===== src/rtl/sram_march_seq.sv =====
// sram_march_seq: march self-test sequencer for the async SRAM controller.
//
// Runs two passes over addresses 0..ADDR_LAST. Each pass writes every cell
// with a pattern, then reads each cell back and compares it. Pass 0 uses
// P(a) = a[7:0] ^ a[15:8] ^ a[20:16] ^ seed, and pass 1 uses ~P(a).
//
// Ports
//   clk, reset_n      : clock, asynchronous active-low reset
//   start             : one-clock pulse; accepted in IDLE/DONE when abort is low
//   abort             : level; ends a running test and returns to IDLE
//   seed              : pattern seed, latched when start is accepted
//   busy, done        : test running / test finished
//   pass_ok           : valid while done=1; high iff no mismatches
//   phase             : 00 idle, 01 writing, 10 reading, 11 done
//   pass_idx          : current pass (0/1)
//   err_count         : saturating mismatch count
//   first_err_addr/exp/got : address, expected byte and read byte of the first mismatch
//   sram_rw/addr/wdata: request side of the controller (rw=0 means write)
//   sram_rdata        : registered read data from the controller
module sram_march_seq #(
  parameter int unsigned AW        = 21,
  parameter int unsigned DW        = 8,
  parameter int unsigned ADDR_LAST = 2**21-1,
  parameter int unsigned WR_CYCLES = 2,
  parameter int unsigned RD_CYCLES = 2
) (
  input  logic          clk,
  input  logic          reset_n,
  input  logic          start,
  input  logic          abort,
  input  logic [7:0]    seed,
  output logic          busy,
  output logic          done,
  output logic          pass_ok,
  output logic [1:0]    phase,
  output logic          pass_idx,
  output logic [15:0]   err_count,
  output logic [AW-1:0] first_err_addr,
  output logic [DW-1:0] first_err_exp,
  output logic [DW-1:0] first_err_got,
  output logic          sram_rw,
  output logic [AW-1:0] sram_addr,
  output logic [DW-1:0] sram_wdata,
  input  logic [DW-1:0] sram_rdata
);

  typedef enum logic [2:0] {
    S_IDLE, S_W_SETUP, S_W_PULSE, S_W_HOLD, S_R_SETUP, S_R_WAIT, S_R_CMP, S_DONE
  } state_t;

  localparam logic [AW-1:0] LAST   = AW'(ADDR_LAST);
  localparam logic [7:0]    WR_END = 8'(WR_CYCLES - 1);
  localparam logic [7:0]    RD_END = 8'(RD_CYCLES - 1);

  // Address bits above 20 are zero for the supported AW, so folding the
  // zero-extended address in three bytes matches the {3'b0,a[20:16]} term.
  function automatic logic [7:0] f_pattern(input logic [AW-1:0] a,
                                           input logic [7:0]    s,
                                           input logic          inv);
    logic [23:0] x;
    x = 24'(a);
    return x[7:0] ^ x[15:8] ^ x[23:16] ^ s ^ {8{inv}};
  endfunction

  state_t r_state, w_state_nxt;
  logic [7:0] r_cnt, w_cnt_nxt;
  logic r_abt, w_abt_nxt;
  logic [7:0] r_seed, w_seed_nxt;

  logic          r_busy, r_done, r_pass_ok, r_pass_idx, r_sram_rw;
  logic [1:0]    r_phase;
  logic [15:0]   r_err_count;
  logic [AW-1:0] r_first_err_addr, r_sram_addr;
  logic [DW-1:0] r_first_err_exp, r_first_err_got, r_sram_wdata;

  logic          w_busy_nxt, w_done_nxt, w_pass_ok_nxt, w_pass_nxt, w_rw_nxt;
  logic [1:0]    w_phase_nxt;
  logic [15:0]   w_err_nxt;
  logic [AW-1:0] w_fa_nxt, w_addr_nxt, w_addr_step;
  logic [DW-1:0] w_fe_nxt, w_fg_nxt, w_wdata_nxt;

  logic          w_accept, w_at_last, w_mismatch;
  logic [7:0]    w_exp;

  assign w_accept    = (r_state == S_IDLE || r_state == S_DONE) && start && !abort;
  assign w_at_last   = (r_sram_addr == LAST);
  assign w_addr_step = (w_accept || w_at_last) ? '0 : r_sram_addr + AW'(1);
  assign w_exp       = f_pattern(r_sram_addr, r_seed, r_pass_idx);
  assign w_mismatch  = (sram_rdata != DW'(w_exp));

  // State register
  always_ff @(posedge clk or negedge reset_n) begin
    if (!reset_n) begin
      r_state <= S_IDLE;
      r_cnt   <= '0;
      r_abt   <= 1'b0;
    end else begin
      r_state <= w_state_nxt;
      r_cnt   <= w_cnt_nxt;
      r_abt   <= w_abt_nxt;
    end
  end

  // Next-state logic
  always_comb begin
    w_state_nxt = r_state;
    unique case (r_state)
      S_IDLE, S_DONE: if (w_accept) w_state_nxt = S_W_SETUP;
      S_W_SETUP: w_state_nxt = abort ? S_IDLE : S_W_PULSE;
      // An abort during the pulse still goes through W_HOLD so rw rises
      // before the address can move.
      S_W_PULSE: if (abort || r_cnt == WR_END) w_state_nxt = S_W_HOLD;
      S_W_HOLD: begin
        if (abort || r_abt) w_state_nxt = S_IDLE;
        else                w_state_nxt = w_at_last ? S_R_SETUP : S_W_SETUP;
      end
      S_R_SETUP: w_state_nxt = abort ? S_IDLE : S_R_WAIT;
      S_R_WAIT: begin
        if (abort)                w_state_nxt = S_IDLE;
        else if (r_cnt == RD_END) w_state_nxt = S_R_CMP;
      end
      S_R_CMP: begin
        if (abort)           w_state_nxt = S_IDLE;
        else if (!w_at_last) w_state_nxt = S_R_SETUP;
        else                 w_state_nxt = r_pass_idx ? S_DONE : S_W_SETUP;
      end
      default: w_state_nxt = S_IDLE;
    endcase
    w_cnt_nxt = ((r_state == S_W_PULSE || r_state == S_R_WAIT) && w_state_nxt == r_state)
                ? r_cnt + 8'd1 : '0;
    w_abt_nxt = (r_state == S_W_PULSE) && abort;
  end

  // Output logic (next values of the registered outputs)
  always_comb begin
    w_seed_nxt  = r_seed;
    w_pass_nxt  = r_pass_idx;
    w_addr_nxt  = r_sram_addr;
    w_wdata_nxt = r_sram_wdata;
    w_err_nxt   = r_err_count;
    w_fa_nxt    = r_first_err_addr;
    w_fe_nxt    = r_first_err_exp;
    w_fg_nxt    = r_first_err_got;
    w_rw_nxt    = (w_state_nxt != S_W_PULSE);
    w_busy_nxt  = (w_state_nxt != S_IDLE) && (w_state_nxt != S_DONE);
    w_done_nxt  = (w_state_nxt == S_DONE);
    unique case (w_state_nxt)
      S_IDLE:                         w_phase_nxt = 2'b00;
      S_W_SETUP, S_W_PULSE, S_W_HOLD: w_phase_nxt = 2'b01;
      S_R_SETUP, S_R_WAIT, S_R_CMP:   w_phase_nxt = 2'b10;
      default:                        w_phase_nxt = 2'b11;
    endcase

    if (w_accept) begin
      w_seed_nxt = seed;
      w_pass_nxt = 1'b0;
      w_err_nxt  = '0;
      w_fa_nxt   = '0;
      w_fe_nxt   = '0;
      w_fg_nxt   = '0;
    end else if (r_state == S_R_CMP && w_state_nxt == S_W_SETUP) begin
      w_pass_nxt = 1'b1;
    end

    if (r_state == S_R_CMP && w_mismatch) begin
      if (r_err_count != 16'hFFFF) w_err_nxt = r_err_count + 16'd1;
      if (r_err_count == '0) begin
        w_fa_nxt = r_sram_addr;
        w_fe_nxt = DW'(w_exp);
        w_fg_nxt = sram_rdata;
      end
    end

    if (w_state_nxt != r_state && (w_state_nxt == S_W_SETUP || w_state_nxt == S_R_SETUP)) begin
      w_addr_nxt  = w_addr_step;
      w_wdata_nxt = DW'(f_pattern(w_addr_step, w_seed_nxt, w_pass_nxt));
    end

    w_pass_ok_nxt = (w_state_nxt == S_DONE) && (w_err_nxt == '0);
  end

  // Output registers
  always_ff @(posedge clk or negedge reset_n) begin
    if (!reset_n) begin
      r_seed           <= '0;
      r_busy           <= 1'b0;
      r_done           <= 1'b0;
      r_pass_ok        <= 1'b0;
      r_phase          <= '0;
      r_pass_idx       <= 1'b0;
      r_err_count      <= '0;
      r_first_err_addr <= '0;
      r_first_err_exp  <= '0;
      r_first_err_got  <= '0;
      r_sram_rw        <= 1'b1;
      r_sram_addr      <= '0;
      r_sram_wdata     <= '0;
    end else begin
      r_seed           <= w_seed_nxt;
      r_busy           <= w_busy_nxt;
      r_done           <= w_done_nxt;
      r_pass_ok        <= w_pass_ok_nxt;
      r_phase          <= w_phase_nxt;
      r_pass_idx       <= w_pass_nxt;
      r_err_count      <= w_err_nxt;
      r_first_err_addr <= w_fa_nxt;
      r_first_err_exp  <= w_fe_nxt;
      r_first_err_got  <= w_fg_nxt;
      r_sram_rw        <= w_rw_nxt;
      r_sram_addr      <= w_addr_nxt;
      r_sram_wdata     <= w_wdata_nxt;
    end
  end

  assign busy           = r_busy;
  assign done           = r_done;
  assign pass_ok        = r_pass_ok;
  assign phase          = r_phase;
  assign pass_idx       = r_pass_idx;
  assign err_count      = r_err_count;
  assign first_err_addr = r_first_err_addr;
  assign first_err_exp  = r_first_err_exp;
  assign first_err_got  = r_first_err_got;
  assign sram_rw        = r_sram_rw;
  assign sram_addr      = r_sram_addr;
  assign sram_wdata     = r_sram_wdata;

endmodule


===== config.mk =====
export PLATFORM = ihp-sg13g2
export DESIGN_NAME = sram_march_seq
export DESIGN_NICKNAME = d
export VERILOG_FILES = /design/src/rtl/sram_march_seq.sv
export SDC_FILE = /design/constraint.sdc
export NUM_CORES = 1
export LEC_CHECK = 0
export BUFFER_PORTS_ARGS = -buffer_cell sg13g2_buf_2
export CAP_MARGIN = 20
export CORE_MARGIN = 20
export CORE_UTILIZATION = 37
export CTS_CLUSTER_SIZE = 6
export DETAILED_ROUTE_END_ITERATION = 10
export PLACE_DENSITY = 0.56
export SLEW_MARGIN = 20
export SYNTH_ARGS = -nofsm -noshare
export SYNTH_HDL_FRONTEND = slang
export SYNTH_SLANG_ARGS = --single-unit

===== constraint.sdc =====
create_clock -name clk -period 1.98 [get_ports clk]
set_input_delay 0.198 -clock clk [delete_from_list [all_inputs] [get_ports clk]]
set_output_delay 0.198 -clock clk [all_outputs]
set_load 0.02 [all_outputs]

## Yosys cells after proc, flatten, opt, wreduce, memory -nomap -nowiden

Index checks and enable logic that the tools add are counted.

- Reductions and logical operators: 24
- Equal/unequal tests: 22
- Muxes and demuxes: 30
- Bitwise logic cells: 8
- Add/subtract/negate cells: 3

Operator list:

| cell | count |
|---|---|
| 2-to-1 mux 21 bit | 4 |
| 2-to-1 mux 8 bit | 8 |
| 2-to-1 mux 16 bit | 3 |
| bitwise XOR 8 bit | 6 |
| zero test 16 bit | 2 |
| 2-to-1 mux 3 bit | 10 |
| equality test 3 bit, second input constant | 8 |
| adder 21 x 1 -> 21 bit, second input constant | 1 |
| equality test 21 bit, second input constant | 1 |
| one-hot mux 3 bit (7 select lines) | 1 |
| adder 16 x 1 -> 16 bit, second input constant | 1 |
| != test 16 bit, second input constant | 1 |
| bitwise XOR 8 x 5 -> 8 bit | 2 |
| equality test 3 x 2 -> 1 bit, second input constant | 4 |
| logical AND 1 bit | 9 |
| adder 8 x 1 -> 8 bit, second input constant | 1 |
| equality test 8 x 1 -> 1 bit, second input constant | 1 |
| != test 8 bit | 1 |
| equality test 3 x 1 -> 1 bit, second input constant | 2 |
| zero test 3 bit | 2 |
| logical OR 1 bit | 6 |
| one-hot mux 2 bit (3 select lines) | 1 |
| OR reduction 3 bit | 2 |
| equality test 3 bit | 1 |
| other kinds (8) | 9 |

- Logic and storage cells: 103
- Flip-flop bits (word level): 109
- Bits of input ports: 20

## Longest topological paths before layout

- Depth after elaboration: 11
- Gate-level depth with buffers: 14
- Gate-level depth less buffers: 9

## Least setup slack after synthesis

OpenSTA, ideal clock, no wires.

- Path kind: register -> register
- Start point: register r_sram_addr[1] (netlist: sram_addr[1])
- End point: register r_sram_addr[8] (netlist: sram_addr[8])
- Stages on the path, launching flop included: 14
- Setup time: 0.116 ns
- Setup slack: 0.125 ns
- Path buffers: 4
- Arrival: 1.738 ns
- Path through: dfrbpq_1 buf_8 and4_1 buf_8 and3_2 buf_8 and4_1 a21oi_1 a221oi_1 o21ai_1 nand2b_1 buf_8 nor3_1 a21o_1

- Cells in the longest elaborated chain, start to end: 7
- Elaborated cells between the ends (all ways): 14
- Classes of those cells: 1 x add/sub; 4 x eq/ne; 6 x mux; 3 x reduce/logical

RTL lines:

| item | line | source |
|---|---|---|
| start: declaration | 73 | `logic [AW-1:0] r_first_err_addr, r_sram_addr;` |
| start signal: assignment | 210 | `r_sram_addr <= w_addr_nxt;` |
| equality test 21 bit | 86 | `assign w_at_last = (r_sram_addr == LAST);` |
| 2-to-1 mux 3 bit (on tied branches) | 124, 115 |  |
| 2-to-1 mux 3 bit (on tied branches) | 123, 114 |  |
| one-hot mux 3 bit (7 select lines) | 107 | `unique case (r_state)` |
| equality test 3 x 1 -> 1 bit or equality test 3 bit (tied branches) | 174 | `if (w_state_nxt != r_state && (w_state_nxt == S_W_SETUP \|\| w_state_nxt == S_R_SETUP)) begin` |
| logical OR 1 bit | 174 |  |
| logical AND 1 bit | 174 |  |

Parallel ways exist; a longest one is shown, timed or not.
A chain may end at the register's enable or synchronous reset.

## Worst setup path after layout

- Start point: register r_sram_addr[15] (netlist: sram_addr[15])
- End point: register r_sram_addr[18] (netlist: sram_addr[18])

Same word-level chain as after synthesis.

==> impl_metrics.env <==
export IMPL_grt_use_total=0.0747
export IMPL_utilization=0.447
export IMPL_grtUsagemetal3=0.130
export IMPL_drt_metal2_wl_microns=13400
export IMPL_drive_gt1_frac=0.189
export IMPL_place_gp_congestion=0.507
export IMPL_drt_iter0_markers=203
export IMPL_grt_max_degree=17
export IMPL_wirelength_microns=27200
export IMPL_cts_buffers=17
export IMPL_drc=0
export IMPL_drtAntennaViolNets=0
export IMPL_n_tap_cell=0
export IMPL_p_per_area_nw_per_um2=513
export IMPL_max_slew_worst_pin_slew_ps=385
export IMPL_hp_class="in -> reg"
export IMPL_switching_power_mw=1.83
export IMPL_hold_slack_ps=70.3
export IMPL_syn2layout_area_growth_pct=16.8
export IMPL_ys_warn_count=1
export IMPL_ctsHoldBuffers=0
export IMPL_p_leak_nw=1140
export IMPL_finalCritPeriodShare=0.935
export IMPL_pwr_share_clk=0.260
export IMPL_rows=46
export IMPL_p_seq_frac=0.480
export IMPL_n_antenna_cell=0
export IMPL_initial_core_util=0.383
export IMPL_synth_seq_cells=108
export IMPL_synth_common_cells="114 x nand2_1, 108 x dfrbpq_1, 93 x o21ai_1"
export IMPL_synth_area_leaders="dfrbpq_1 44%, o21ai_1 7.1%, nand2_1 6.9%"
export IMPL_clock_latency_ps=310
export IMPL_cts_sinks=108
export IMPL_dp_hpwl_microns=21600
export IMPL_wl_metal3_microns=13200
export IMPL_cts_root_buf="buf_8"
export IMPL_core_area_sq_um=31200
export IMPL_netlist_instances=756
export IMPL_final_hold_viol_count=0
export IMPL_r2r_end="sram_addr[18]"
export IMPL_maxCapViolations=0
export IMPL_synth_avg_cell_area_sq_um=15.8
export IMPL_synth_cell_types=36
export IMPL_worstSetupEndpointType="flip-flop"
export IMPL_r2r_start="sram_addr[15]"
export IMPL_yosysMostFrequentCell="nand2_1"
export IMPL_post_place_cells=917
export IMPL_cp_start_kind="flip-flop"
export IMPL_worst_hold_startpoint="sram_rdata[6]"
export IMPL_critPathKind="reg -> reg"
export IMPL_htreeDepth=4
export IMPL_grt_pass1_vias=6032
export IMPL_syn_area_sq_um=12000
export IMPL_instances_no_fill=954
export IMPL_slew_viol_final=0
export IMPL_cts_tree="done"
export IMPL_synth_largest_area_cell="dfrbpq_1"
export IMPL_nets=972
export IMPL_cp_arrival_ps=2030
export IMPL_swShare=0.255
export IMPL_synth_ff_type="dfrbpq_1"
export IMPL_metal2_usage=0.173
export IMPL_syn_nets=776
export IMPL_die_area_sq_um=48300
export IMPL_grt_ovfl_total=0
export IMPL_ir_drop_mv=9.62
export IMPL_ioPinCount=109
export IMPL_use_metal4=0.00119
export IMPL_rr_worst_depth=12
export IMPL_avgRoutedWirePerCell_microns=28.5
export IMPL_route_metal4_wl_microns=634
export IMPL_r2r_slack_ps=130
export IMPL_min_period_ps=1850
export IMPL_grt_first_pass_wirelength_microns=40800
export IMPL_synth_top_area_share=0.442
export IMPL_die_w_microns=220
export IMPL_setup_viol=0
export IMPL_busiest_layer="Metal2"
export IMPL_io_buffers=108
export IMPL_yosysSeqAreaShare=0.442
export IMPL_p_int_mw=5.33
export IMPL_power_frac_comb=0.259
export IMPL_die_h_microns=220
export IMPL_cts_buffer_depth=2
export IMPL_hold_path_depth=3
export IMPL_critPathRequiredTime_ps=2160
export IMPL_fanout_violations=1
export IMPL_crit_fanout=8
export IMPL_violations="max-fanout violations"
export IMPL_antenna_found_initial=0
export IMPL_path_clk_slew_ps=30
export IMPL_skew_ps=12.2
export IMPL_hold_end="first_err_got[6]"
export IMPL_num_vias=5777
export IMPL_slew_headroom=0.846
export IMPL_fmax_mhz=540
export IMPL_outcome="complete, but fails checks"
export IMPL_fillers=1956
export IMPL_drt_pass1_iterations=5
export IMPL_via_per_inst=6.06
-- sequential cells by signal, indices dropped and copies added, names as in the netlist --
| register | cells |
|---|---|
| busy | 1 |
| sram_rw | 1 |
| pass_idx | 1 |
| done | 1 |
| pass_ok | 1 |
| sram_wdata | 8 |
| phase | 2 |
| r_abt | 1 |
| r_seed | 8 |
| sram_addr | 21 |
| first_err_got | 8 |
| r_cnt | 8 |
| first_err_addr | 21 |
| r_state | 2 |
| first_err_exp | 8 |
| err_count | 16 |
-- cell type report --
| type | count | area, sq um | share of cell area |
|---|---|---|---|
| multi-input combinational | 564 | 5700 | 0.409 |
| sequential | 108 | 5300 | 0.379 |
| timing repair buffer | 242 | 2080 | 0.149 |
| clock buffer | 17 | 749 | 0.0537 |
| inverter | 19 | 109 | 0.00780 |
| clock inverter | 4 | 21.8 | 0.00156 |
-- kinds of logic after synthesis --
group | after synthesis | share of synthesized area
AO/OA/AOI/OAI | 152 | 0.128
XOR/XNOR | 78 | 0.0947
buffers and inverters | 84 | 0.0827
flip-flops | 108 | 0.442
multiplexers | 9 | 0.0137
AND/OR/NAND/NOR | 325 | 0.239
-- critical path, stage by stage, from the launching register on --
cell and delay [ps]:
dfrbpq_1 230, nand4_1 140, buf_2 120, nor3_2 120, nand4_1 190, a221oi_1 200
nor3_1 70, o21ai_1 130, buf_2 120, buf_4 120, nand2b_2 130, buf_1 100
o21ai_1 70
-- worst max path at each step --
| stage | from | endpoint | slack, ps | cells past startpoint |
|---|---|---|---|---|
| 5_1_grt | sram_addr[14] | sram_addr[18] | -5 | 12 |
| 4_1_cts | pass_idx | pass_ok | 0.3 | 10 |
| 3_5_place_dp | pass_idx | pass_ok | -30 | 10 |
| 3_3_place_gp | pass_idx | pass_ok | -4 | 10 |
| 6_report | sram_addr[15] | sram_addr[18] | 130 | 12 |
| 2_1_floorplan | sram_addr[1] | sram_addr[8] | 130 | 13 |
-- through the flow --
step                      TNS, ps  worst slack [ps]  cell area [sq um]  power (mW)
final                           0               128              14000        7.16
after global routing        -13.6             -5.49              14000        7.47
after CTS                       0             0.271              13800        7.16
after detailed placement     -184             -33.6              13000        5.26
after global placement      -4.09             -4.09              13000        5.27
after floorplan                 0               125              12000        4.82
-- layer usage --
| layer | part of all wire | vias to the layer above |
|---|---|---|
| Metal1 | - | 3023 |
| Metal2 | 0.49 | 2671 |
| Metal3 | 0.48 | 83 |
| Metal4 | 0.023 | 0 |
| Metal5 | 0 | - |
-- power by group through the flow --
stage / Sequential [mW] / Clock [mW] / Combinational (mW)
floorplan: 3.50 / 0 / 1.32
CTS: 3.44 / 1.90 / 1.82
global route: 3.46 / 1.98 / 2.03
global placement: 3.47 / 0 / 1.80
detailed placement: 3.47 / 0 / 1.79
finish: 3.44 / 1.86 / 1.86
-- repair_timing --
item	in CTS	in global routing
endpoints found under the setup margin	16	67
gates resized for setup	0	15
setup buffers	1	15
pin swaps	1	26
-- cell usage in the layout, fill, tap and decap left out, drive strengths merged --
| master | Yosys | routed |
|---|---|---|
| buf | 65 | 259 |
| nand2 | 117 | 117 |
| dfrbpq | 108 | 108 |
| o21ai | 93 | 93 |
| xnor2 | 56 | 56 |
| nor2 | 52 | 52 |
| nor3 | 31 | 31 |
| a21oi | 25 | 25 |
| and2 | 23 | 23 |
| inv | 19 | 23 |
| xor2 | 22 | 22 |
| a21o | 21 | 21 |
| nand2b | 19 | 19 |
| nand3 | 18 | 18 |
| nor4 | 13 | 13 |
| or2 | 12 | 12 |
| nand4 | 12 | 12 |
| nor2b | 10 | 10 |
| a221oi | 10 | 10 |
| mux2 | 9 | 9 |
| and3 | 8 | 8 |
| and4 | 8 | 8 |
| a22oi | 3 | 3 |
| nand3b | 1 | 1 |
| or3 | 1 | 1 |
(Power assumes the default switching activity.)
